<file path="src/rtl/dpll_control_pkg.sv">
// Shared types and default widths for the DPLL search controller.
package dpll_control_pkg;

   localparam int DEF_VARS_BITS    = 8;
   localparam int DEF_CLAUSES_BITS = 10;
   localparam int DEF_TABLE_BITS   = 12;

   typedef enum logic [3:0] {
      ST_IDLE       = 4'd0,
      ST_BCP_WAIT   = 4'd1,
      ST_IMPLY      = 4'd2,
      ST_DECIDE     = 4'd3,
      ST_BT_POP     = 4'd4,
      ST_BT_FLIP    = 4'd5,
      ST_LOAD_RANGE = 4'd6,
      ST_BCP_RUN    = 4'd7,
      ST_SAT        = 4'd8,
      ST_UNSAT      = 4'd9
   } state_e;

endpackage

</file>
<file path="src/rtl/dpll_control_if.sv">
// Bundle of BCP core, imply/trace stack, var-state, range table and decider signals.
interface dpll_control_if #(
   parameter int V = 8,
   parameter int C = 10,
   parameter int T = 12
);
   logic         bcp_busy;
   logic         conflict;
   logic [C-1:0] bcp_clause_idx;
   logic         reset_bcp;
   logic         bcp_en;

   logic         empty_imply;
   logic [V-1:0] var_out_imply;
   logic         val_out_imply;
   logic         type_out_imply;
   logic         pop_imply;

   logic         empty_trace;
   logic [V-1:0] var_out_trace;
   logic         val_out_trace;
   logic         type_out_trace;
   logic         pop_trace;
   logic         push_trace;
   logic [V-1:0] var_in_trace;
   logic         val_in_trace;
   logic         type_in_trace;

   logic         write_vs;
   logic [V-1:0] var_in_vs;
   logic         val_in_vs;
   logic         unassign_in_vs;

   logic [T-1:0] start_clause;
   logic [T-1:0] end_clause;
   logic         read_var_start_end;
   logic [V-1:0] var_in_vse;

   logic [V-1:0] var_idx_d;
   logic         val_d;
   logic         read_d;
   logic [V-1:0] dec_idx_d_in;

   logic [V-1:0] dec_idx_ds_out;
   logic         empty_ds;
   logic         push_ds;
   logic         pop_ds;
   logic [V-1:0] dec_idx_ds_in;

   modport master (
      input  bcp_busy, conflict,
      output bcp_clause_idx, reset_bcp, bcp_en,
      input  empty_imply, var_out_imply, val_out_imply, type_out_imply,
      output pop_imply,
      input  empty_trace, var_out_trace, val_out_trace, type_out_trace,
      output pop_trace, push_trace, var_in_trace, val_in_trace, type_in_trace,
      output write_vs, var_in_vs, val_in_vs, unassign_in_vs,
      input  start_clause, end_clause,
      output read_var_start_end, var_in_vse,
      input  var_idx_d, val_d,
      output read_d, dec_idx_d_in,
      input  dec_idx_ds_out, empty_ds,
      output push_ds, pop_ds, dec_idx_ds_in
   );

   modport slave (
      output bcp_busy, conflict,
      input  bcp_clause_idx, reset_bcp, bcp_en,
      output empty_imply, var_out_imply, val_out_imply, type_out_imply,
      input  pop_imply,
      output empty_trace, var_out_trace, val_out_trace, type_out_trace,
      input  pop_trace, push_trace, var_in_trace, val_in_trace, type_in_trace,
      input  write_vs, var_in_vs, val_in_vs, unassign_in_vs,
      output start_clause, end_clause,
      input  read_var_start_end, var_in_vse,
      output var_idx_d, val_d,
      input  read_d, dec_idx_d_in,
      output dec_idx_ds_out, empty_ds,
      input  push_ds, pop_ds, dec_idx_ds_in
   );
endinterface

</file>
<file path="src/rtl/dpll_control_clause_walker.sv">
// Walks a clause-table range [start, end) one index per step, end exclusive.
module clause_walker #(
   parameter int T = 12,
   parameter int C = 10
) (
   input  logic         clock,
   input  logic         reset,
   input  logic         load_i,
   input  logic [T-1:0] start_i,
   input  logic [T-1:0] end_i,
   input  logic         step_i,
   output logic         done_o,
   output logic [C-1:0] idx_o
);

   logic [T-1:0] counter_q, counter_d;
   logic [T-1:0] limit_q, limit_d;

   // A load takes priority; stepping only advances while the range is not exhausted.
   always_comb begin
      counter_d = counter_q;
      limit_d   = limit_q;
      if (load_i) begin
         counter_d = start_i;
         limit_d   = end_i;
      end else if (step_i && !done_o) begin
         counter_d = counter_q + 1'b1;
      end
   end

   always_ff @(posedge clock) begin
      if (reset) begin
         counter_q <= '0;
         limit_q   <= '0;
      end else begin
         counter_q <= counter_d;
         limit_q   <= limit_d;
      end
   end

   assign done_o = (counter_q == limit_q);
   assign idx_o  = C'(counter_q);

endmodule

</file>
<file path="src/rtl/dpll_control.sv">
// DPLL search controller: BCP sequencing, decisions and chronological backtracking.
// Optional build macro CONTROL_START_GATE_EN holds the controller in IDLE until start.
module dpll_control
   import dpll_control_pkg::*;
#(
   parameter int MAX_VARS_BITS     = DEF_VARS_BITS,
   parameter int MAX_CLAUSES_BITS  = DEF_CLAUSES_BITS,
   parameter int CLAUSE_TABLE_BITS = DEF_TABLE_BITS,
   parameter int NUM_VARS          = 2**MAX_VARS_BITS - 1
) (
   input  logic                 clock,
   input  logic                 reset,
   input  logic                 start,
   dpll_control_if.master       bus,
   output logic                 sat,
   output logic                 unsat,
   output logic [3:0]           state_out
);

`ifdef CONTROL_START_GATE_EN
   localparam state_e RESET_STATE = ST_IDLE;
`else
   localparam state_e RESET_STATE = ST_BCP_WAIT;
`endif

   localparam logic [MAX_VARS_BITS-1:0] LAST_DEC = MAX_VARS_BITS'(NUM_VARS);

   state_e                     state_q, state_d;
   logic [MAX_VARS_BITS-1:0]   decIdx_q, decIdx_d;
   logic [MAX_VARS_BITS-1:0]   btVar_q, btVar_d;
   logic                       btVal_q, btVal_d;

   logic                       walkLoad;
   logic                       walkStep;
   logic                       walkDone;
   logic [MAX_CLAUSES_BITS-1:0] walkIdx;

   clause_walker #(
      .T(CLAUSE_TABLE_BITS),
      .C(MAX_CLAUSES_BITS)
   ) u_walker (
      .clock  (clock),
      .reset  (reset),
      .load_i (walkLoad),
      .start_i(bus.start_clause),
      .end_i  (bus.end_clause),
      .step_i (walkStep),
      .done_o (walkDone),
      .idx_o  (walkIdx)
   );

   always_ff @(posedge clock) begin
      if (reset) begin
         state_q  <= RESET_STATE;
         decIdx_q <= '0;
         btVar_q  <= '0;
         btVal_q  <= 1'b0;
      end else begin
         state_q  <= state_d;
         decIdx_q <= decIdx_d;
         btVar_q  <= btVar_d;
         btVal_q  <= btVal_d;
      end
   end

   // While reset is high every strobe is held off except the BCP flush.
   always_comb begin
      state_d                = state_q;
      decIdx_d               = decIdx_q;
      btVar_d                = btVar_q;
      btVal_d                = btVal_q;
      walkLoad               = 1'b0;
      walkStep               = 1'b0;
      bus.reset_bcp          = reset;
      bus.bcp_en             = 1'b0;
      bus.bcp_clause_idx     = walkIdx;
      bus.pop_imply          = 1'b0;
      bus.pop_trace          = 1'b0;
      bus.push_trace         = 1'b0;
      bus.var_in_trace       = '0;
      bus.val_in_trace       = 1'b0;
      bus.type_in_trace      = 1'b0;
      bus.write_vs           = 1'b0;
      bus.var_in_vs          = '0;
      bus.val_in_vs          = 1'b0;
      bus.unassign_in_vs     = 1'b0;
      bus.read_var_start_end = 1'b0;
      bus.var_in_vse         = '0;
      bus.read_d             = 1'b0;
      bus.push_ds            = 1'b0;
      bus.pop_ds             = 1'b0;
      if (!reset) begin
         unique case (state_q)
            ST_IDLE: begin
`ifdef CONTROL_START_GATE_EN
               if (start) state_d = ST_BCP_WAIT;
`else
               state_d = ST_BCP_WAIT;
`endif
            end
            ST_BCP_WAIT: begin
               if (!bus.bcp_busy) begin
                  if (bus.conflict) begin
                     bus.reset_bcp = 1'b1;
                     state_d       = ST_BT_POP;
                  end else if (!bus.empty_imply) begin
                     state_d = ST_IMPLY;
                  end else begin
                     state_d = ST_DECIDE;
                  end
               end
            end
            ST_IMPLY: begin
               bus.pop_imply          = 1'b1;
               bus.write_vs           = 1'b1;
               bus.var_in_vs          = bus.var_out_imply;
               bus.val_in_vs          = bus.val_out_imply;
               bus.push_trace         = 1'b1;
               bus.var_in_trace       = bus.var_out_imply;
               bus.val_in_trace       = bus.val_out_imply;
               bus.type_in_trace      = 1'b1;
               bus.read_var_start_end = 1'b1;
               bus.var_in_vse         = bus.var_out_imply;
               state_d                = ST_LOAD_RANGE;
            end
            ST_DECIDE: begin
               if (decIdx_q == LAST_DEC) begin
                  state_d = ST_SAT;
               end else begin
                  bus.read_d             = 1'b1;
                  bus.write_vs           = 1'b1;
                  bus.var_in_vs          = bus.var_idx_d;
                  bus.val_in_vs          = bus.val_d;
                  bus.push_trace         = 1'b1;
                  bus.var_in_trace       = bus.var_idx_d;
                  bus.val_in_trace       = bus.val_d;
                  bus.push_ds            = 1'b1;
                  bus.read_var_start_end = 1'b1;
                  bus.var_in_vse         = bus.var_idx_d;
                  decIdx_d               = decIdx_q + 1'b1;
                  state_d                = ST_LOAD_RANGE;
               end
            end
            ST_BT_POP: begin
               if (bus.empty_trace) begin
                  state_d = ST_UNSAT;
               end else begin
                  bus.pop_trace      = 1'b1;
                  bus.write_vs       = 1'b1;
                  bus.unassign_in_vs = 1'b1;
                  bus.var_in_vs      = bus.var_out_trace;
                  bus.val_in_vs      = bus.val_out_trace;
                  if (!bus.type_out_trace) begin
                     btVar_d = bus.var_out_trace;
                     btVal_d = bus.val_out_trace;
                     state_d = ST_BT_FLIP;
                  end
               end
            end
            ST_BT_FLIP: begin
               bus.push_trace         = 1'b1;
               bus.var_in_trace       = btVar_q;
               bus.val_in_trace       = ~btVal_q;
               bus.type_in_trace      = 1'b1;
               bus.write_vs           = 1'b1;
               bus.var_in_vs          = btVar_q;
               bus.val_in_vs          = ~btVal_q;
               bus.pop_ds             = 1'b1;
               bus.read_var_start_end = 1'b1;
               bus.var_in_vse         = btVar_q;
               decIdx_d               = bus.dec_idx_ds_out + 1'b1;
               state_d                = ST_LOAD_RANGE;
            end
            ST_LOAD_RANGE: begin
               walkLoad = 1'b1;
               state_d  = ST_BCP_RUN;
            end
            ST_BCP_RUN: begin
               if (walkDone) begin
                  state_d = ST_BCP_WAIT;
               end else begin
                  walkStep   = 1'b1;
                  bus.bcp_en = 1'b1;
               end
            end
            ST_SAT:   state_d = ST_SAT;
            ST_UNSAT: state_d = ST_UNSAT;
            default:  state_d = RESET_STATE;
         endcase
      end
   end

   assign bus.dec_idx_d_in  = decIdx_q;
   assign bus.dec_idx_ds_in = decIdx_q;
   assign sat               = !reset && (state_q == ST_SAT);
   assign unsat             = !reset && (state_q == ST_UNSAT);
   assign state_out         = state_q;

endmodule

</file>
<file path="src/flat_wrapper.sv">
// flat-port wrapper written by rule: the top's interface ports become plain ports
module dpll_control_flat import dpll_control_pkg::*;
#(
   parameter int MAX_VARS_BITS     = DEF_VARS_BITS,
   parameter int MAX_CLAUSES_BITS  = DEF_CLAUSES_BITS,
   parameter int CLAUSE_TABLE_BITS = DEF_TABLE_BITS,
   parameter int NUM_VARS          = 2**MAX_VARS_BITS - 1
)
  (clock, reset, start, sat, unsat, state_out, bus_bcp_busy, bus_conflict, bus_bcp_clause_idx, bus_reset_bcp, bus_bcp_en, bus_empty_imply, bus_var_out_imply, bus_val_out_imply, bus_type_out_imply, bus_pop_imply, bus_empty_trace, bus_var_out_trace, bus_val_out_trace, bus_type_out_trace, bus_pop_trace, bus_push_trace, bus_var_in_trace, bus_val_in_trace, bus_type_in_trace, bus_write_vs, bus_var_in_vs, bus_val_in_vs, bus_unassign_in_vs, bus_start_clause, bus_end_clause, bus_read_var_start_end, bus_var_in_vse, bus_var_idx_d, bus_val_d, bus_read_d, bus_dec_idx_d_in, bus_dec_idx_ds_out, bus_empty_ds, bus_push_ds, bus_pop_ds, bus_dec_idx_ds_in);
  dpll_control_if #(.V(8), .C(10), .T(12)) bus_i ();
  input  logic clock;
  input  logic reset;
  input  logic start;
  output logic sat;
  output logic unsat;
  output logic [3:0] state_out;
  input wire logic [$bits(bus_i.bcp_busy)-1:0] bus_bcp_busy;
  input wire logic [$bits(bus_i.conflict)-1:0] bus_conflict;
  output wire logic [$bits(bus_i.bcp_clause_idx)-1:0] bus_bcp_clause_idx;
  output wire logic [$bits(bus_i.reset_bcp)-1:0] bus_reset_bcp;
  output wire logic [$bits(bus_i.bcp_en)-1:0] bus_bcp_en;
  input wire logic [$bits(bus_i.empty_imply)-1:0] bus_empty_imply;
  input wire logic [$bits(bus_i.var_out_imply)-1:0] bus_var_out_imply;
  input wire logic [$bits(bus_i.val_out_imply)-1:0] bus_val_out_imply;
  input wire logic [$bits(bus_i.type_out_imply)-1:0] bus_type_out_imply;
  output wire logic [$bits(bus_i.pop_imply)-1:0] bus_pop_imply;
  input wire logic [$bits(bus_i.empty_trace)-1:0] bus_empty_trace;
  input wire logic [$bits(bus_i.var_out_trace)-1:0] bus_var_out_trace;
  input wire logic [$bits(bus_i.val_out_trace)-1:0] bus_val_out_trace;
  input wire logic [$bits(bus_i.type_out_trace)-1:0] bus_type_out_trace;
  output wire logic [$bits(bus_i.pop_trace)-1:0] bus_pop_trace;
  output wire logic [$bits(bus_i.push_trace)-1:0] bus_push_trace;
  output wire logic [$bits(bus_i.var_in_trace)-1:0] bus_var_in_trace;
  output wire logic [$bits(bus_i.val_in_trace)-1:0] bus_val_in_trace;
  output wire logic [$bits(bus_i.type_in_trace)-1:0] bus_type_in_trace;
  output wire logic [$bits(bus_i.write_vs)-1:0] bus_write_vs;
  output wire logic [$bits(bus_i.var_in_vs)-1:0] bus_var_in_vs;
  output wire logic [$bits(bus_i.val_in_vs)-1:0] bus_val_in_vs;
  output wire logic [$bits(bus_i.unassign_in_vs)-1:0] bus_unassign_in_vs;
  input wire logic [$bits(bus_i.start_clause)-1:0] bus_start_clause;
  input wire logic [$bits(bus_i.end_clause)-1:0] bus_end_clause;
  output wire logic [$bits(bus_i.read_var_start_end)-1:0] bus_read_var_start_end;
  output wire logic [$bits(bus_i.var_in_vse)-1:0] bus_var_in_vse;
  input wire logic [$bits(bus_i.var_idx_d)-1:0] bus_var_idx_d;
  input wire logic [$bits(bus_i.val_d)-1:0] bus_val_d;
  output wire logic [$bits(bus_i.read_d)-1:0] bus_read_d;
  output wire logic [$bits(bus_i.dec_idx_d_in)-1:0] bus_dec_idx_d_in;
  input wire logic [$bits(bus_i.dec_idx_ds_out)-1:0] bus_dec_idx_ds_out;
  input wire logic [$bits(bus_i.empty_ds)-1:0] bus_empty_ds;
  output wire logic [$bits(bus_i.push_ds)-1:0] bus_push_ds;
  output wire logic [$bits(bus_i.pop_ds)-1:0] bus_pop_ds;
  output wire logic [$bits(bus_i.dec_idx_ds_in)-1:0] bus_dec_idx_ds_in;
  assign bus_i.bcp_busy = bus_bcp_busy;
  assign bus_i.conflict = bus_conflict;
  assign bus_bcp_clause_idx = bus_i.bcp_clause_idx;
  assign bus_reset_bcp = bus_i.reset_bcp;
  assign bus_bcp_en = bus_i.bcp_en;
  assign bus_i.empty_imply = bus_empty_imply;
  assign bus_i.var_out_imply = bus_var_out_imply;
  assign bus_i.val_out_imply = bus_val_out_imply;
  assign bus_i.type_out_imply = bus_type_out_imply;
  assign bus_pop_imply = bus_i.pop_imply;
  assign bus_i.empty_trace = bus_empty_trace;
  assign bus_i.var_out_trace = bus_var_out_trace;
  assign bus_i.val_out_trace = bus_val_out_trace;
  assign bus_i.type_out_trace = bus_type_out_trace;
  assign bus_pop_trace = bus_i.pop_trace;
  assign bus_push_trace = bus_i.push_trace;
  assign bus_var_in_trace = bus_i.var_in_trace;
  assign bus_val_in_trace = bus_i.val_in_trace;
  assign bus_type_in_trace = bus_i.type_in_trace;
  assign bus_write_vs = bus_i.write_vs;
  assign bus_var_in_vs = bus_i.var_in_vs;
  assign bus_val_in_vs = bus_i.val_in_vs;
  assign bus_unassign_in_vs = bus_i.unassign_in_vs;
  assign bus_i.start_clause = bus_start_clause;
  assign bus_i.end_clause = bus_end_clause;
  assign bus_read_var_start_end = bus_i.read_var_start_end;
  assign bus_var_in_vse = bus_i.var_in_vse;
  assign bus_i.var_idx_d = bus_var_idx_d;
  assign bus_i.val_d = bus_val_d;
  assign bus_read_d = bus_i.read_d;
  assign bus_dec_idx_d_in = bus_i.dec_idx_d_in;
  assign bus_i.dec_idx_ds_out = bus_dec_idx_ds_out;
  assign bus_i.empty_ds = bus_empty_ds;
  assign bus_push_ds = bus_i.push_ds;
  assign bus_pop_ds = bus_i.pop_ds;
  assign bus_dec_idx_ds_in = bus_i.dec_idx_ds_in;
  dpll_control #(.MAX_VARS_BITS(MAX_VARS_BITS), .MAX_CLAUSES_BITS(MAX_CLAUSES_BITS), .CLAUSE_TABLE_BITS(CLAUSE_TABLE_BITS), .NUM_VARS(NUM_VARS)) u_core (.clock(clock), .reset(reset), .start(start), .bus(bus_i), .sat(sat), .unsat(unsat), .state_out(state_out));
endmodule
</file>
<file path="config.mk">
export PLATFORM = asap7
export DESIGN_NAME = dpll_control_flat
export DESIGN_NICKNAME = d
export VERILOG_FILES = /design/src/rtl/dpll_control_pkg.sv /design/src/rtl/dpll_control_if.sv /design/src/rtl/dpll_control_clause_walker.sv /design/src/rtl/dpll_control.sv /design/src/flat_wrapper.sv
export SDC_FILE = /design/constraint.sdc
export NUM_CORES = 1
export LEC_CHECK = 0
export ABC_AREA = 1
export BUFFER_PORTS_ARGS = -buffer_cell BUFx2_ASAP7_75t_R
export CAP_MARGIN = 20
export CORE_MARGIN = 1
export CORE_UTILIZATION = 25
export CORNER = TC
export DETAILED_ROUTE_END_ITERATION = 12
export PLACE_DENSITY = 0.44
export SETUP_SLACK_MARGIN = 15.0
export SLEW_MARGIN = 10
export SYNTH_ARGS = -nofsm -noshare
export SYNTH_HDL_FRONTEND = slang
export SYNTH_HIERARCHICAL = 1
export SYNTH_MINIMUM_KEEP_SIZE = 0
export SYNTH_SLANG_ARGS = --single-unit
</file>
<file path="constraint.sdc">
# times in ps, capacitances in fF
create_clock -name clock -period 430 [get_ports clock]
set_input_delay 43 -clock clock [delete_from_list [all_inputs] [get_ports clock]]
set_output_delay 43 -clock clock [all_outputs]
set_load 5 [all_outputs]
</file>
==> results <==
- The flow ran to the end, and the final reports show no timing, DRC or antenna violations.
- The relative max-transition margin is roughly 48%.
- Of the post-synthesis cell area, the dominant cell type holds 23.5%.
- In the global route stage, overall resource usage came out at under 10%.
- The setup-violating endpoint count in the final report is 0.
- The maximum number of buffers from clock root to sink is 2.
- The worst hold path was traced through 2 stages.
- The number of nets in the synthesized netlist is between 500 and 600.
- The post-route clock period utilization is around 93%.
- Using the TritonRoute via totals, the vias-per-cell ratio works out to a little over 6.
- For this block, the via count after detailed routing is between 4,000 and 5,000.
- The time the worst path needs with I/O delays and setup is 400 ps.
- The class of the most critical hold timing path is primary input to flop.
- The startpoint of the lowest-slack register-to-register path is u_core/u_walker/counter_q[4].
- The count of different cell masters after synthesis is 33.
- After detailed routing, the number of remaining DRC violations is 0.
- The internal portion of the total power is between 300 and 400 uW.
- The total of fill cells in the finished design is 1,057.
- Derived from the worst setup path, the maximum achievable clock frequency is approximately 2500 MHz.
- The core area is between 200 and 250 sq um.
- The Yosys step of the flow raised 34 warnings.
- Net switching is 48.0% of the power.
- Along the worst path, the maximum fanout reaches 9.
- Yosys attributes the largest share of cell area to DFFHQNx1 24%, NAND2x1 10%, AOI21x1 7.3%, NOR2x1 6.3%, BUFx2 5.7%.
- The logic depth of the worst register-to-register path is 10.
- The HPWL after detailed placement is 1.13 mm.
- The critical path launch point type is a flop.
- The number of I/O pins is roughly 140.
- The clock root buffer master is BUFx4.
- Setup repair after global routing left no endpoint under its margin.
- The arrival time at the worst endpoint is about 360 ps.
- The destination of the worst hold path is u_core/u_walker/limit_q[9].
- Before antenna repair, the detailed router went through 4 iterations.
- For this design the total switching power over the nets is between 200 and 300 uW.
- The number of cells after detailed placement is a little under 700.
- The die is 16.9 microns tall.
- The launching instance or port of the critical path is u_core/state_out[2].
- The per-instance average area after synthesis is ~0.12 sq um.
- In this run the cell area of the synthesized design comes to roughly 56 sq um.
- The final layout contains between 600 and 700 nets.
- The clock insertion delay at the later pin of the skew report is 59 ps.
- The final standard cell count with taps included and fillers excluded is roughly 700.
- The number of endpoints with negative hold slack in the final report came to 0.
- The count of buffers inserted at the top-level ports is 135.
- The first global-routing pass estimated about 2.1 mm of wire.
- The via count of the first global-routing pass is between 4,000 and 5,000.
- Max-cap violations in this run came to 0.
- The number of pins with negative max-slew slack in the final report is 0.
- By count the netlist is led by 64 x NAND2x1, 57 x INVx1, 45 x DFFHQNx1.
- The power density over the cells is slightly above 9000 nW/um^2.
- Setup total negative slack on the finished layout was measured at 0 ps.
- Between clock sinks in the finished design, the worst skew comes to around 3.6 ps.
- The most common cell in the synthesized netlist is NAND2x1.
- For this run, the register share of the synthesized area comes to 23.5%.
- Routability-driven placement finished with a final weighted congestion of 0.547.
- For this design, the sink count on the clock tree is 45.
- Counting flops and latches in the post-synthesis netlist gives 45.
- For the worst setup path, the data required time is between 300 and 400 ps.
- The post-synthesis to final-layout area growth is 20.6%.
- The final layout contains routed wiring with a total length of around 1.4 mm.
- Combinational logic burns 61.2% of the power.
- The clock tree from TritonCTS is done.
- In this run the most critical hold path is launched from bus_end_clause[9].
- The number of buffers created by CTS is 5.
- The instance count of the mapped netlist is ~480.
- The clock group share of total power is between 10 and 15%.
- The cell row count is 55.
- In this run the remaining antenna-violating nets after routing total 0.
- Setup slack on the worst reg-to-reg path comes out at 40 ps.
- The die covers between 200 and 300 sq um.
- In this run the static leakage power is between 0.06 and 0.07 uW.
- Once the floorplan was initialized, standard cells occupied 25.2% of the core.
- The maximum level of the CTS H-tree is 2.
- The endpoint of the most critical register-to-register path is u_core/u_walker/counter_q[6].
- Entering global routing, the biggest net connects a little over 40 pins.
- The worst setup path is captured at a primary output.
- The detailed-route wire length per cell is 1.99 microns.
- In the synthesized netlist the async set-or-reset flop fraction comes to 0%.
- The proportion of power drawn by flip-flops and latches is between 20% and 30%.
- Of the cells placed in the final design, the portion with a size suffix greater than 1 is 43.8%.
- The critical path start-end classification is flop to primary output.
- 0 antenna diodes ended up in the layout.
- The die boundary width is between 15 and 20 microns.
- The total overflow left after global routing is 0.
- Clock-pin slew was measured on the worst setup and hold paths at ~27 ps.
- After the first detailed-routing iteration, the DRC count stood at 68.
- For the pin with the worst max-slew slack, the measured transition is roughly 170 ps.
- The commonest register cell after synthesis is DFFHQNx1.
- The peak supply drop is about 3200 uV.
- The largest total area in the synthesized netlist belongs to DFFHQNx1.
stage by stage:
stage / cell area (sq um) / setup slack (ps) / hold WS [ps] / utilization, % / total power (uW)
final: 67.3 / 30.2 / 13.5 / 30.4 / 617
after global routing: 67.3 / 15.1 / 9.00 / 30.4 / 643
after CTS: 66.8 / 18.0 / 10.5 / 30.2 / 615
after global placement: 65.9 / 39.1 / 67.3 / 29.8 / 545
after floorplan: 55.8 / 59.1 / 59.3 / - / 485
after detailed placement: 65.9 / 36.7 / 67.8 / 29.8 / 546
registers in the layout (all words and copies together), names as in the netlist:
signal,flops
u_core/u_walker/counter_q,12
u_core/btVar_q,8
u_core/u_walker/limit_q,12
u_core/bus.dec_idx_d_in,8
u_core/state_out,4
u_core/btVal_q,1
cell families after synthesis:
| kind of cell | after synthesis | share of synthesized area (%) |
|---|---|---|
| AND/OR/NAND/NOR | 164 | 30.2 |
| AO/OA/AOI/OAI | 126 | 25.3 |
| buffers and inverters | 118 | 13.3 |
| flip-flops | 45 | 23.5 |
| XOR/XNOR | 26 | 7.63 |
cells in the final DEF (no fill, tap or decap), drive strengths merged:
| cell type | n |
|---|---|
| AO32 | 10 |
| OAI22 | 9 |
| AND4 | 2 |
| OR4 | 2 |
| OAI21 | 13 |
| NAND3 | 16 |
| OA21 | 12 |
| NOR3 | 4 |
| AO21 | 24 |
| XNOR2 | 8 |
| AND2 | 13 |
| INV | 66 |
| OA211 | 22 |
| NAND2 | 72 |
| AOI21 | 35 |
| AOI211 | 1 |
| AND3 | 8 |
| NOR2 | 46 |
| OR3 | 1 |
| BUF | 162 |
| DFFHQN | 45 |
| XOR2 | 18 |
power by group through the flow:
stage          combinational [uW]  clock [uW]  sequential [uW]
2_1_floorplan                 316           0              170
3_3_place_gp                  369           0              177
3_5_place_dp                  369           0              177
4_1_cts                       372        71.9              171
5_1_grt                       396        74.8              172
6_report                      378        68.9              171
worst max path at each step:
stage,endpoint,slack [ps],cells after the start
detailed placement,u_core/u_walker/counter_q[0],37,10
CTS,bus_var_in_trace[5],18,8
global route,bus_var_in_trace[5],15,8
floorplan,u_core/u_walker/counter_q[0],59,10
global placement,u_core/u_walker/counter_q[0],39,10
finish,bus_var_in_trace[5],30,8
per-layer routing:
metal	wire length, microns	up-vias	share of wire, %	GRT usage (%)
M1	-	1741	-	-
M2	575	2215	41	13.3
M3	607	232	44	11.0
M4	138	58	9.9	2.34
M5	68	2	4.9	2.21
M6	0	0	0	0
M7	0	-	0	0
area by class of cell:
| type | instances | area [sq um] | share of cell area [%] |
|---|---|---|---|
| Timing Repair Buffer | 155 | 11.8 | 17.5 |
| Tap cell | 110 | 3.21 | 4.76 |
| Multi-Input combinational cell | 316 | 35.3 | 52.4 |
| Inverter | 66 | 3.21 | 4.76 |
| Clock buffer | 7 | 0.700 | 1.04 |
| Sequential cell | 45 | 13.2 | 19.6 |
repair_timing:
item	in CTS	in global routing
hold buffers	0	0
endpoints found under the hold margin	0	0
pin swaps	0	2
setup endpoints to repair	29	26
gates resized for setup	5	1
setup buffers	1	5
critical path, cell delays in order, from the launching register on:
cell	delay (ps)
DFFHQNx1	70
NAND2x1	32
NOR2x1	19
AND2x2	27
NAND2x1	34
INVx3	30
AOI21x1	26
NOR2x1	17
BUFx2	38
Power figures use the tool's default switching activity.
